File: src/rtl/shifter_pkg.sv
// Shared types and helpers for the pipelined barrel shifter.
// Optional flag outputs are enabled with `define SHIFTER_FLAGS_EN.
package shifter_pkg;

  typedef enum logic [1:0] {
    SH_SLL = 2'b00,
    SH_SRA = 2'b01,
    SH_ROR = 2'b10,
    SH_SRL = 2'b11
  } shift_mode_e;

  // Levels packed into every stage but the last, which takes whatever remains.
  function automatic int levels_per_stage(input int shamt_w, input int latency);
    return (shamt_w + latency - 1) / latency;
  endfunction

endpackage

File: src/rtl/shift_level.sv
// One combinational level of the log shifter: shifts by DIST when enabled.
// The carry port exists only when SHIFTER_FLAGS_EN is defined.
module shift_level
  import shifter_pkg::*;
#(
  parameter int WIDTH = 16,
  parameter int DIST  = 1
) (
  input  logic [WIDTH-1:0] data,
  input  logic             en,
  input  shift_mode_e      mode,
  input  logic             fill,
`ifdef SHIFTER_FLAGS_EN
  output logic             carry,
`endif
  output logic [WIDTH-1:0] result
);

  logic [WIDTH-1:0] shifted;

  // NOTE: every path assigns 'shifted' (default included), so no latch is inferred.
  always_comb begin
    unique case (mode)
      SH_SLL:  shifted = data << DIST;
      SH_SRL:  shifted = data >> DIST;
      SH_SRA:  shifted = {{DIST{fill}}, data[WIDTH-1:DIST]};
      SH_ROR:  shifted = {data[DIST-1:0], data[WIDTH-1:DIST]};
      default: shifted = data;
    endcase
  end

  assign result = en ? shifted : data;

`ifdef SHIFTER_FLAGS_EN
  // The last bit to leave: top bit for SLL, bit DIST-1 otherwise (for ROR it lands in the MSB).
  assign carry = en & ((mode == SH_SLL) ? data[WIDTH-DIST] : data[DIST-1]);
`endif

endmodule

File: src/rtl/pipe_shifter.sv
// Pipelined logarithmic barrel shifter (SLL/SRL/SRA/ROR) with valid/ready and a tag sideband.
// Define SHIFTER_FLAGS_EN to add the out_zero / out_carry result flags.
module pipe_shifter
  import shifter_pkg::*;
#(
  parameter  int WIDTH   = 16,
  parameter  int LATENCY = 2,
  parameter  int TAG_W   = 4,
  localparam int SHAMT_W = $clog2(WIDTH)
) (
  input  logic               clk,
  input  logic               rst,
  input  logic               in_valid,
  output logic               in_ready,
  input  logic [WIDTH-1:0]   in_data,
  input  logic [SHAMT_W-1:0] in_shamt,
  input  logic [1:0]         in_mode,
  input  logic [TAG_W-1:0]   in_tag,
  output logic               out_valid,
  input  logic               out_ready,
  output logic [WIDTH-1:0]   out_data,
`ifdef SHIFTER_FLAGS_EN
  output logic               out_zero,
  output logic               out_carry,
`endif
  output logic [TAG_W-1:0]   out_tag
);

  localparam int LPS = levels_per_stage(SHAMT_W, LATENCY);

  typedef struct packed {
    logic               valid;
    logic [WIDTH-1:0]   data;
    logic [SHAMT_W-1:0] shamt;
    shift_mode_e        mode;
    logic               fill;
    logic [TAG_W-1:0]   tag;
  } stage_t;

  stage_t           head;
  stage_t           stage_in  [LATENCY];
  stage_t           stage_out [LATENCY];
  stage_t           stage_q   [LATENCY];
  logic [WIDTH-1:0] lvl_data  [SHAMT_W];
  logic [WIDTH-1:0] lvl_res   [SHAMT_W];
  logic             adv;

`ifdef SHIFTER_FLAGS_EN
  logic lvl_cin   [SHAMT_W];
  logic lvl_craw  [SHAMT_W];
  logic lvl_cout  [SHAMT_W];
  logic carry_in  [LATENCY];
  logic carry_out [LATENCY];
  logic zero_out  [LATENCY];
  logic carry_q   [LATENCY];
  logic zero_q    [LATENCY];
`endif

  // Global stall: the whole pipe moves together, bubbles are not squeezed out.
  assign adv      = out_ready | ~out_valid;
  assign in_ready = adv;

  // SRA fill is the original sign bit, captured once and carried with the op.
  assign head = '{valid: in_valid, data: in_data, shamt: in_shamt,
                  mode: shift_mode_e'(in_mode), fill: in_data[WIDTH-1], tag: in_tag};

  for (genvar s = 0; s < LATENCY; s++) begin : g_stage
    localparam int LO = s * LPS;
    localparam int HI = (LO + LPS < SHAMT_W) ? LO + LPS : SHAMT_W;

    if (s == 0) begin : g_head
      assign stage_in[s] = head;
`ifdef SHIFTER_FLAGS_EN
      assign carry_in[s] = 1'b0;
`endif
    end else begin : g_link
      assign stage_in[s] = stage_q[s-1];
`ifdef SHIFTER_FLAGS_EN
      assign carry_in[s] = carry_q[s-1];
`endif
    end

    if (LO < SHAMT_W) begin : g_work
      assign stage_out[s] = '{valid: stage_in[s].valid, data: lvl_res[HI-1],
                              shamt: stage_in[s].shamt, mode: stage_in[s].mode,
                              fill: stage_in[s].fill, tag: stage_in[s].tag};
`ifdef SHIFTER_FLAGS_EN
      assign carry_out[s] = lvl_cout[HI-1];
`endif
    end else begin : g_pass
      assign stage_out[s] = stage_in[s];
`ifdef SHIFTER_FLAGS_EN
      assign carry_out[s] = carry_in[s];
`endif
    end

`ifdef SHIFTER_FLAGS_EN
    assign zero_out[s] = (stage_out[s].data == '0);
`endif
  end

  for (genvar k = 0; k < SHAMT_W; k++) begin : g_level
    localparam int S = k / LPS;

    if (k % LPS == 0) begin : g_first
      assign lvl_data[k] = stage_in[S].data;
`ifdef SHIFTER_FLAGS_EN
      assign lvl_cin[k]  = carry_in[S];
`endif
    end else begin : g_chain
      assign lvl_data[k] = lvl_res[k-1];
`ifdef SHIFTER_FLAGS_EN
      assign lvl_cin[k]  = lvl_cout[k-1];
`endif
    end

    shift_level #(
      .WIDTH (WIDTH),
      .DIST  (1 << k)
    ) u_level (
      .data   (lvl_data[k]),
      .en     (stage_in[S].shamt[k]),
      .mode   (stage_in[S].mode),
      .fill   (stage_in[S].fill),
`ifdef SHIFTER_FLAGS_EN
      .carry  (lvl_craw[k]),
`endif
      .result (lvl_res[k])
    );

`ifdef SHIFTER_FLAGS_EN
    // A disabled level shifts nothing out, so the earlier carry survives.
    assign lvl_cout[k] = stage_in[S].shamt[k] ? lvl_craw[k] : lvl_cin[k];
`endif
  end

  // NOTE: datapath registers are reset as well, because out_data/out_tag must read 0 after reset.
  // NOTE: sequential state uses non-blocking assignments so every stage samples pre-edge values.
  always_ff @(posedge clk) begin
    if (rst) begin
      for (int s = 0; s < LATENCY; s++) stage_q[s] <= '0;
    end else if (adv) begin
      for (int s = 0; s < LATENCY; s++) stage_q[s] <= stage_out[s];
    end
  end

`ifdef SHIFTER_FLAGS_EN
  always_ff @(posedge clk) begin
    if (rst) begin
      for (int s = 0; s < LATENCY; s++) begin
        carry_q[s] <= 1'b0;
        zero_q[s]  <= 1'b0;
      end
    end else if (adv) begin
      for (int s = 0; s < LATENCY; s++) begin
        carry_q[s] <= carry_out[s];
        zero_q[s]  <= zero_out[s];
      end
    end
  end

  assign out_zero  = zero_q[LATENCY-1];
  assign out_carry = carry_q[LATENCY-1];
`endif

  assign out_valid = stage_q[LATENCY-1].valid;
  assign out_data  = stage_q[LATENCY-1].data;
  assign out_tag   = stage_q[LATENCY-1].tag;

endmodule

File: config.mk
export PLATFORM = ihp-sg13g2
export DESIGN_NAME = pipe_shifter
export DESIGN_NICKNAME = d
export VERILOG_FILES = /design/src/rtl/shifter_pkg.sv /design/src/rtl/shift_level.sv /design/src/rtl/pipe_shifter.sv
export SDC_FILE = /design/constraint.sdc
export NUM_CORES = 1
export LEC_CHECK = 0
export ABC_CLOCK_PERIOD_IN_PS = 900
export BUFFER_PORTS_ARGS = -buffer_cell sg13g2_buf_4
export CORE_MARGIN = 20
export CORE_UTILIZATION = 45
export DETAILED_ROUTE_END_ITERATION = 16
export PLACE_DENSITY = 0.73
export SLEW_MARGIN = 20
export SYNTH_ARGS = -nofsm -noshare
export SYNTH_HDL_FRONTEND = slang
export SYNTH_SLANG_ARGS = --single-unit
File: constraint.sdc
create_clock -name clk -period 0.9 [get_ports clk]
set_clock_uncertainty 0.05 [all_clocks]
set_input_delay 0.18 -clock clk [delete_from_list [all_inputs] [get_ports clk]]
set_output_delay 0.18 -clock clk [all_outputs]
set_load 0.005 [all_outputs]
# == Word-level counts from Yosys, hierarchy flattened ==
# Memory sizes are Yosys's and may differ from the RTL's.
# Index checks and enable logic that the tools add are counted.
# op_classes
eq_ne,6
n_bitwise,4
muxes,15
reduce_logical,2
# ops
op,count
16-bit case mux with 4 select lines,4
16-bit 2-to-1 mux,4
28-bit 2-to-1 mux,2
"2-bit == test, second input constant",4
1-bit 2-to-1 mux,5
"2-bit by 1-bit == test with 1-bit output, second input constant",2
2-bit logical NOT,2
1-bit OR,3
1-bit inverter,1
# word_totals
regBits,0
in_bits,30
wordCells,28
ram_bits,56
memories,1
out_inout_bits,22
# memory_table
memory,depth,word_bits,rd,rd_ports_with_merged_regs,wr,line,source
stage_q,2,28,2,0,2,pipe_shifter.sv:43,stage_t stage_q [LATENCY];

# == Depth between registers and ports, before layout ==
# Gate-level depths: netlist of run 1.
# depth
depth_word,6
depth_mapped,8
mapped_depth_nobuf,5

# == Hierarchy ==
# A second synthesis of run 1 with hierarchy kept.
# unflattened
hier_cells,382
area_unflattened_um2,6827.5
# modules_own_cells
mod,instances,cells_each,seq_area_each_um2,area_per_inst_um2
pipe_shifter,1,201,2302.5,4301.9
shift_level (g_level[0].u_level),1,39,0.0,671.3
shift_level (g_level[2].u_level),1,50,0.0,664.1
shift_level (g_level[1].u_level),1,44,0.0,651.3
shift_level (g_level[3].u_level),1,48,0.0,538.9

# == Worst setup path before layout of run 1 ==
# Ideal clock, no wire load.
# synth_timing
path_type,input-to-reg
from,input in_mode[1]
to,memory stage_q[0][18] in the netlist's numbering
path_slack_ns,-0.059
cell_stages,7
required_ns,0.725
setup_time_ns,0.125
t_arrival_ns,0.784
n_path_buf,3
path_cell_list,buf_16 -> nor2_2 -> buf_8 -> buf_8 -> mux2_1 -> o21ai_1 -> nand3_1
# synth_lines
item,line,source
"start, declared",pipe_shifter.sv:17,"input logic [1:0] in_mode,"
"end, declared",pipe_shifter.sv:43,

==> impl_metrics.env, run 1 <==
export IMPL_place_congestion=0.5248
export IMPL_dieArea_um2=26280
export IMPL_area_growth_pct=34.15
export IMPL_drt_pass1_iter_count=4
export IMPL_routed_via_density=5.885
export IMPL_setup_worst_path_start="stage_q[0][55]"
export IMPL_setup_viol=48
export IMPL_ys_ff_latch=47
export IMPL_slew_viol_final=0
export IMPL_finalCriticalPeriod_ns=1.103
export IMPL_setup_tns_ns=-5.743
export IMPL_num_vias=3684
export IMPL_io_pin_count=52
export IMPL_hold_violations=0
export IMPL_ys_seq_area_share_pct=34.32
export IMPL_synth_top_area_cell="dfrbpq_1"
export IMPL_cts_clk_slew_worst_paths_ns=0.05
export IMPL_syn_inst=443
export IMPL_initial_core_util_pct=46.96
export IMPL_h_tree_depth=3
export IMPL_syn_area_um2=6710
export IMPL_crit_fanout=2
export IMPL_outcome="finished, violations left"
export IMPL_setup_ws_ns=-0.2033
export IMPL_antenna_left=0
export IMPL_ctsLongestPathBuffers=2
export IMPL_grt_max_degree=9
export IMPL_cts_root_buf="buf_4"
export IMPL_crit_path_start_kind="flip-flop"
export IMPL_vdd_drop_max_mv=10.06
export IMPL_tapCellCount=0
export IMPL_worst_pin_slew_ns=0.2201
export IMPL_cts_tree="done"
export IMPL_post_route_period_util_pct=122.6
export IMPL_rrSetupSlack_ns=-0.19
export IMPL_p_leak_nw=399.2
export IMPL_arrival_ns=0.87
export IMPL_worstHoldStart="in_shamt[2]"
export IMPL_drt_wl_total_um=14880
export IMPL_fmax_mhz=906.3
export IMPL_grt_pass1_vias=3820
export IMPL_antenna_found_initial=0
export IMPL_cp_end_kind="primary output"
export IMPL_synthDistinctLibCells=32
export IMPL_regMostFlops="stage_q"
export IMPL_insertion_delay_ns=0.23
export IMPL_drt_wirelength_per_cell_um=23.77
export IMPL_die_x_um=162.1
export IMPL_yosysTopAreaCellShare_pct=34.32
export IMPL_grt_pass1_wl_um=23840
export IMPL_drt_initial_drc_count=286
export IMPL_die_h_um=162.1
export IMPL_rsz0062_at_grt="yes"
export IMPL_worst_ep_required_time_ns=0.67
export IMPL_top_regs="stage_q: 47 flops"
export IMPL_synth_area_per_cell_um2=15.15
export IMPL_rows=31
export IMPL_yosys_warnings=1
export IMPL_grt_ovfl_total=0
export IMPL_maxSlewHeadroom_pct=91.22
export IMPL_r2r_start="stage_q[0][55]"
export IMPL_core_area_um2=14290
export IMPL_drc_errors=0
export IMPL_drv_fanout=0
export IMPL_grt_use_total_pct=7.826
export IMPL_synthTopCellsByArea="dfrbpq_1 (34%), mux2_1 (9.7%), o21ai_1 (5.9%), nand2_1 (5.5%), a21oi_1 (4.3%)"
export IMPL_hold_path_class="input port to flip-flop"
export IMPL_crit_type="flip-flop to primary output"
export IMPL_nets=651
export IMPL_cts_hold_buffers_added=0
export IMPL_drv_cap=0
export IMPL_utilization_pct=63.00
export IMPL_fin_cells=626
export IMPL_clock_sinks=47
export IMPL_cellPowerDensity_nw_per_um2=576.2
export IMPL_n_antenna_cell=0
export IMPL_hpwlAfterDp_um=11680
export IMPL_largest_reg_flops=47
export IMPL_drive_gt1_share_pct=25.40
export IMPL_port_buffers=51
export IMPL_dp_cells=599
export IMPL_violations="negative setup slack"
export IMPL_numCtsBuffers=9
## Yosys cell counts, drive strengths merged
master,instances
a21oi,32
mux4,7
tiehi,1
nor2,22
a21o,3
nor4,13
nand3,26
nand2,51
and4,1
nor3,9
nand2b,25
nor2b,10
or2,1
buf,50
nand3b,5
and2,15
dfrbpq,47
a221oi,9
a22oi,17
o21ai,44
mux2,36
inv,19
## routing by layer
layer   part of all wire, %  track usage, %  wire (um)  vias up
Metal4                  4.8          0.2792        710        0
Metal3                   43           12.15       6458      118
Metal5                    0               0          0        -
Metal2                   52           19.83       7709     1662
Metal1                    -               -          -     1904
## cell type report
class | instances | area [um^2]
clock inverters | 1 | 5.443
clock buffers | 15 | 174.2
flip-flops and latches | 47 | 2306
fillers | 753 | 5285
inverters | 19 | 125.2
repair buffers | 171 | 2375
multi-input cells | 326 | 3674
tie cells | 47 | 341.1
## kinds of logic (layout without fill, tap and decap cells)
family / after synthesis / count (layout) / share of synthesized area [%]
AND/OR/NAND/NOR: 178 / 178 / 23.50
multiplexers: 43 / 43 / 13.71
other: 1 / 47 / 0.1082
AO/OA/AOI/OAI: 105 / 105 / 15.54
buffers and inverters: 69 / 206 / 12.82
flip-flops: 47 / 47 / 34.32
## cells in the final DEF (no fill, tap or decap), types with 7 or more instances in the layout
cell type  instances
a21oi_1           26
a221oi_1           9
a22oi_1           17
and2_1            15
buf_1             67
buf_16             9
buf_2             21
buf_4             70
buf_8             19
dfrbpq_1          45
inv_1             16
mux2_1            36
mux4_1             7
nand2_1           38
nand2_2           13
nand2b_1          25
nand3_1           26
nor2_1            17
nor2b_1            8
nor4_1             8
o21ai_1           44
tiehi             47
## metrics by stage
step | area (um^2) | setup slack (ns) | total power [mW] | hold slack [ns]
floorplan | 7083 | -0.04829 | 3.788 | 0.2199
global placement | 8308 | -0.1316 | 4.191 | 0.2276
detailed placement | 8308 | -0.1499 | 4.210 | 0.2367
CTS | 8776 | -0.2307 | 5.172 | 0.04680
global route | 9001 | -0.2850 | 5.415 | 0.03625
finish | 9001 | -0.2033 | 5.186 | 0.05835
## worst paths after layout
path | endpoint | depth (start not counted)
max | in_ready | 6
min | stage_q[0][9] | 3
max reg2reg | stage_q[0][14] | 10
min reg2reg | stage_q[0][51] | 2
## report_power, final
| group | switching (mW) | internal (mW) |
|---|---|---|
| Clock | 0.475 | 0.446 |
| Sequential | 0.0854 | 3.02 |
| Combinational | 0.515 | 0.649 |
## worst max-delay path, cell delays in order (launching register included)
cell      delay (ns)
dfrbpq_1        0.19
nor2b_2         0.13
buf_8           0.10
inv_8           0.03
buf_16          0.07
buf_16          0.07
buf_8           0.07
## what timing repair did
item / 4_1_cts / 5_1_grt
endpoints found under the setup margin: 48 / 48
setup buffers: 8 / 7
resized for setup: 30 / 36
pin swaps: 24 / 19
No activity file was read; power rests on OpenSTA's default activity.
==> run 2, diff against run 1 <==
ABC_AREA = 1   (was default)
PLACE_DENSITY = 0.64   (was 0.73)
==> run 2 against run 1 <==
The run still ends with negative setup slack unresolved. Via count shrank 7.4%. Fmax grew 1.6%. Cell count grew 4.3%. Global-route usage shrank 0.45 points. Critical path type is now flip-flop to flip-flop.
==> impl_metrics.env, run 2 <==
export IMPL_clock_sinks=47
export IMPL_nets=678
export IMPL_setup_worst_path_start="stage_q[0][5]"
export IMPL_finalCriticalPeriod_ns=1.086
export IMPL_insertion_delay_ns=0.23
export IMPL_cp_end_kind="flip-flop"
export IMPL_hold_path_class="input port to flip-flop"
export IMPL_h_tree_depth=3
export IMPL_synth_area_per_cell_um2=12.54
export IMPL_outcome="finished, violations left"
export IMPL_r2r_end="stage_q[0][53]"
export IMPL_cts_root_buf="buf_4"
export IMPL_ctsLongestPathBuffers=2
export IMPL_setup_ws_ns=-0.1861
export IMPL_use_metal2_pct=19.20
export IMPL_wl_metal3_um=5146
export IMPL_top_regs="stage_q: 47 flops"
export IMPL_maxSlewHeadroom_pct=93.06
export IMPL_clockPowerShare_pct=18.2
export IMPL_violations="negative setup slack"
export IMPL_p_sw_mw=1.056
export IMPL_worstSetupPathDepth=9
export IMPL_regArea_um2=2306
export IMPL_fmax_mhz=920.7
export IMPL_n_antenna_cell=0
export IMPL_num_vias=3413
export IMPL_drv_cap=0
export IMPL_drc_errors=0
export IMPL_layout_common_cells="nand2_1 (129), buf_4 (64), buf_1 (62)"
export IMPL_crit_fanout=8
export IMPL_synthSimpleGateAreaFrac_pct=37.14
export IMPL_synth_comb_area_leader="simple AND/OR/NAND/NOR gates"
export IMPL_port_buffers=51
export IMPL_slowest_stage="dfrbpq_2"
export IMPL_drt_wl_total_um=12610
export IMPL_fin_cells=653
export IMPL_drive_gt1_share_pct=27.26
export IMPL_ys_ff_latch=47
export IMPL_yosysTopAreaCellShare_pct=40.01
export IMPL_grt_pass1_vias=3457
export IMPL_swShare_pct=21.00
export IMPL_cellPowerDensity_nw_per_um2=607.2
export IMPL_final_common_cell="nand2_1"
export IMPL_grt_use_total_pct=7.373
export IMPL_setup_viol=42
export IMPL_worst_ep_required_time_ns=0.96
export IMPL_power_mw=5.029
export IMPL_dr_wl_metal4_um=344
export IMPL_synth_most_common_cell="nand2_1"
export IMPL_antenna_left=0
export IMPL_worst_pin_slew_ns=0.1741
export IMPL_drt_initial_drc_count=162
export IMPL_busiest_layer="Metal2"
export IMPL_setup_tns_ns=-2.917
export IMPL_hold_violations=0
export IMPL_slew_viol_final=0
export IMPL_tapCellCount=0
export IMPL_regMostFlops="stage_q"
export IMPL_use_metal4_pct=0
export IMPL_drv_fanout=0
export IMPL_io_pin_count=52
export IMPL_drt_pass1_iter_count=4
export IMPL_die_h_um=153.1
export IMPL_crit_path_start_kind="flip-flop"
export IMPL_path_cells="nor2_2, buf_8, buf_8, a22oi_1, a22oi_1, nor2b_1, nor2b_1, nand2_1, nand2_1"
export IMPL_vdd_drop_max_mv=28.93
export IMPL_hpwlAfterDp_um=10160
export IMPL_use_metal3_pct=11.26
export IMPL_drt_wirelength_per_cell_um=19.32
export IMPL_grt_pass1_wl_um=20330
export IMPL_place_congestion=0.5094
export IMPL_antenna_found_initial=0
export IMPL_crit_type="flip-flop to flip-flop"
export IMPL_synth_common_cells="nand2_1 (166), nand3_1 (49), o21ai_1 (49)"
export IMPL_fill_cells=671
export IMPL_multi_input_area_um2=3074
export IMPL_p_leak_nw=310.2
export IMPL_critPathMaxStageDelay_ns=0.21
export IMPL_core_area_um2=12370
export IMPL_syn_area_um2=5755
export IMPL_cts_tree="done"
export IMPL_crit_family="simple AND/OR/NAND/NOR gates"
export IMPL_cts_clk_slew_worst_paths_ns=0.06
export IMPL_dp_cells=628
export IMPL_pwr_share_seq_pct=61.6
export IMPL_grt_max_degree=9
export IMPL_grt_ovfl_total=0
export IMPL_initial_core_util_pct=46.54
export IMPL_synthDistinctLibCells=24
export IMPL_post_route_period_util_pct=120.7
export IMPL_preCtsSetupSlack_ns=-0.2047
export IMPL_largest_reg_flops=47
export IMPL_rsz0062_at_grt="yes"
export IMPL_rrSetupSlack_ns=-0.19
export IMPL_power_frac_comb_pct=20.2
export IMPL_cts_hold_buffers_added=0
export IMPL_worst_path_buf_inv=2
export IMPL_yosys_warnings=1
export IMPL_arrival_ns=1.15
export IMPL_rows=29
export IMPL_ys_seq_area_share_pct=40.01
export IMPL_synth_compound_area_share_pct=12.73
export IMPL_wl_metal2_um=7122
export IMPL_utilization_pct=66.98
export IMPL_muxShareOfSynthArea_pct=0
export IMPL_r2r_start="stage_q[0][5]"
export IMPL_numCtsBuffers=9
export IMPL_synth_top_area_cell="dfrbpq_1"
export IMPL_area_growth_pct=43.92
export IMPL_synth_xor_area_share_pct=0
export IMPL_die_x_um=153.1
export IMPL_synthTopCellsByArea="dfrbpq_1 (40%), nand2_1 (21%), nand3_1 (7.7%), o21ai_1 (7.7%), buf_8 (3.7%)"
export IMPL_intPower_mw=3.973
export IMPL_ys_dominant_reg_cell="dfrbpq_1"
export IMPL_reg2reg_depth=9
export IMPL_routed_via_density=5.227
export IMPL_dieArea_um2=23440
export IMPL_setup_worst_path_end="stage_q[0][53]"
export IMPL_syn_inst=459
[run 2: final cells by class]
class	count	area share, %
tie cells	47	4.118
repair buffers	154	25.39
multi-input cells	349	37.11
clock inverters	1	0.06572
inverters	40	3.373
flip-flops and latches	47	27.84
clock buffers	15	2.103
[run 2: per-stage QoR]
| step | hold WS [ns] | area [um^2] |
|---|---|---|
| after CTS | 0.04637 | 7969 |
| after global placement | 0.2336 | 7532 |
| after global routing | 0.03967 | 8283 |
| final | 0.05443 | 8283 |
| after floorplan | 0.1827 | 6182 |
| after detailed placement | 0.2362 | 7532 |
[run 2: worst register-to-register path, delay by kind of cell (launching register included)]
family / cells / stage delay, ns
and+or+nand+nor: 5 / 0.34
DFF: 1 / 0.21
AOI/OAI and AO/OA: 2 / 0.19
buffers and inverters: 2 / 0.18
[run 2: power by group through the flow]
stage          registers (mW)  logic [mW]  clock network [mW]
2_1_floorplan            3.10       0.510                   0
3_3_place_gp             3.13       0.871                   0
3_5_place_dp             3.13       0.888                   0
4_1_cts                  3.10       0.925               0.950
5_1_grt                  3.11        1.12                1.03
6_report                 3.10        1.02               0.915
[run 2: cell families (layout without fill, tap and decap cells)]
family / Yosys count / in the layout
other: 1 / 47
buffers and inverters: 62 / 210
AND/OR/NAND/NOR: 271 / 271
AO/OA/AOI/OAI: 78 / 78
flip-flops: 47 / 47
[run 2: worst min path at each step]
stage,from,to,slack [ns],depth (start not counted)
4_1_cts,in_shamt[2],stage_q[0][9],0.05,3
6_report,in_shamt[2],stage_q[0][9],0.05,3
2_1_floorplan,rst,stage_q[0][55],0.18,1
5_1_grt,in_shamt[2],stage_q[0][9],0.04,3
3_5_place_dp,stage_q[0][44],stage_q[0][44],0.24,2
3_3_place_gp,stage_q[0][52],stage_q[0][52],0.23,2
[run 2: per-layer routing]
layer   vias up  share of wire, %
Metal1     1856                 -
Metal2     1477                56
Metal3       80                41
Metal4        0               2.7
Metal5        -                 0
[run 2: repair_timing]
| item | in CTS | in global routing |
|---|---|---|
| pin swaps | 15 | 20 |
| setup endpoints to repair | 40 | 47 |
| setup buffers | 5 | 5 |
| resized for setup | 38 | 39 |
==> run 3, diff against run 2 <==
BUFFER_PORTS_ARGS = -buffer_cell sg13g2_buf_2   (was -buffer_cell sg13g2_buf_4)
CORE_ASPECT_RATIO = 0.8   (was default)
==> run 3 against run 2 <==
The run still ends with negative setup slack unresolved. Clock power grew 2%. Design area down 8.2%. Cell count shrank 0.46%.
==> impl_metrics.env, run 3 (same netlist as run 2, synthesis figures left out) <==
export IMPL_io_pin_count=52
export IMPL_cp_end_kind="flip-flop"
export IMPL_initial_core_util_pct=46.39
export IMPL_maxSlewHeadroom_pct=91.30
export IMPL_crit_fanout=5
export IMPL_swShare_pct=21.39
export IMPL_place_congestion=0.5080
export IMPL_drt_wl_total_um=12570
export IMPL_drv_fanout=0
export IMPL_drc_errors=0
export IMPL_post_route_period_util_pct=116.6
export IMPL_p_leak_nw=333.4
export IMPL_critPathMaxStageDelay_ns=0.21
export IMPL_cts_hold_buffers_added=0
export IMPL_numCtsBuffers=9
export IMPL_hold_violations=0
export IMPL_drt_pass1_iter_count=4
export IMPL_p_sw_mw=1.044
export IMPL_hold_path_class="input port to flip-flop"
export IMPL_slew_viol_final=0
export IMPL_hold_slack_ns=0.05350
export IMPL_clockPowerShare_pct=19.1
export IMPL_intPower_mw=3.837
export IMPL_antenna_found_initial=0
export IMPL_dieArea_um2=23490
export IMPL_utilization_pct=61.30
export IMPL_finalCriticalPeriod_ns=1.049
export IMPL_setup_ws_ns=-0.1495
export IMPL_num_vias=3315
export IMPL_tapCellCount=0
export IMPL_routed_via_density=5.100
export IMPL_drt_initial_drc_count=210
export IMPL_grt_ovfl_total=0
export IMPL_area_growth_pct=32.16
export IMPL_top_regs="stage_q: 47 flops"
export IMPL_pwr_share_seq_pct=63.5
export IMPL_grt_pass1_vias=3495
export IMPL_layout_common_cells="nand2_1 (138), buf_1 (73), buf_2 (64)"
export IMPL_worst_pin_slew_ns=0.2181
export IMPL_die_h_um=141.2
export IMPL_core_area_um2=12410
export IMPL_setup_viol=46
export IMPL_drt_wirelength_per_cell_um=19.34
export IMPL_n_antenna_cell=0
export IMPL_rsz0062_at_grt="yes"
export IMPL_worst_ep_required_time_ns=0.97
export IMPL_crit_path_start_kind="flip-flop"
export IMPL_rows=26
export IMPL_final_common_cell="nand2_1"
export IMPL_path_cells="nor2_2, buf_2, a22oi_1, a22oi_1, nor2b_1, nor2b_1, nand2_1, nand2_1"
export IMPL_grt_pass1_wl_um=20530
export IMPL_grt_max_degree=9
export IMPL_clock_sinks=47
export IMPL_vdd_drop_max_mv=12.27
export IMPL_ctsLongestPathBuffers=2
export IMPL_cts_tree="done"
export IMPL_nets=675
export IMPL_slowest_stage="dfrbpq_2"
export IMPL_drive_gt1_share_pct=23.85
export IMPL_power_frac_comb_pct=17.4
export IMPL_port_buffers=51
export IMPL_violations="negative setup slack"
export IMPL_outcome="finished, violations left"
export IMPL_drv_cap=0
export IMPL_crit_type="flip-flop to flip-flop"
export IMPL_fmax_mhz=952.9
export IMPL_insertion_delay_ns=0.24
export IMPL_hpwlAfterDp_um=10260
export IMPL_largest_reg_flops=47
export IMPL_cts_clk_slew_worst_paths_ns=0.05
export IMPL_grt_use_total_pct=7.470
export IMPL_arrival_ns=1.12
export IMPL_die_x_um=166.4
export IMPL_antenna_left=0
export IMPL_regMostFlops="stage_q"
export IMPL_cellPowerDensity_nw_per_um2=641.7
export IMPL_cts_root_buf="buf_4"
export IMPL_h_tree_depth=3
[run 3: changes by cell type in the layout (fill, tap and decap cells not counted), moves of 7 or more]
cell     change
buf_1       +11
buf_16       -7
nand2_1      +9
nand2_2      -9
buf_2       +44
buf_4       -47
[run 3: worst paths after layout]
path             startpoint        endpoint  slack (ns)  cells after the start
max           stage_q[0][5]  stage_q[0][51]       -0.15                      8
min               in_tag[2]   stage_q[0][2]        0.05                      3
max reg2reg   stage_q[0][5]  stage_q[0][51]       -0.15                      8
min reg2reg  stage_q[0][28]  stage_q[0][28]        0.24                      2
[run 3: timing repair]
| action | CTS | global route |
|---|---|---|
| setup buffers | 8 | 4 |
| gates resized for setup | 38 | 13 |
| pin swaps | 18 | 13 |
| endpoints found under the hold margin | 0 | 0 |
| endpoints found under the setup margin | 44 | 47 |
[run 3: critical path, delay by kind of cell (launching register included)]
kind / cells / cell delay, ns
AND/OR/NAND/NOR: 5 / 0.33
flip-flops: 1 / 0.21
AO/OA/AOI/OAI: 2 / 0.22
buffers and inverters: 1 / 0.13
[run 3: area by class of cell]
| cell class | count | area [um^2] |
|---|---|---|
| Fill cell | 727 | 4801 |
| Multi-Input combinational cell | 349 | 3035 |
| Sequential cell | 47 | 2308 |
| Timing Repair Buffer | 151 | 1488 |
| Tie cell | 47 | 341.1 |
| Inverter | 40 | 254.0 |
| Clock buffer | 15 | 174.2 |
| Clock inverter | 1 | 5.443 |
[run 3: power groups by stage]
stage / clock, mW / combinational [mW] / sequential (mW)
global placement: 0 / 0.782 / 3.12
CTS: 0.960 / 0.836 / 3.10
detailed placement: 0 / 0.795 / 3.13
finish: 0.931 / 0.851 / 3.10
floorplan: 0 / 0.510 / 3.10
global route: 1.03 / 0.950 / 3.11
[run 3: through the flow]
step                      TNS, ns  setup WS, ns  power (mW)  instance area, um^2  instances
after detailed placement   -6.411       -0.2996       3.926                 7102        623
after CTS                  -2.786       -0.1671       4.895                 7524        646
after global routing       -6.892       -0.2285       5.097                 7606        650
final                      -3.524       -0.1495       4.881                 7606        650
after global placement     -5.842       -0.2971       3.905                 7102        623
after floorplan           -0.5336      -0.05556       3.614                 6182        505
[run 3: per-layer routing]
layer / part of all wire (%) / global-route usage, % / wire length (um) / up-vias
Metal5: 0.17 / 0 / 22 / -
Metal4: 2.1 / 0 / 259 / 2
Metal3: 45 / 11.75 / 5608 / 54
Metal2: 53 / 19.09 / 6682 / 1415
Metal1: - / - / - / 1844
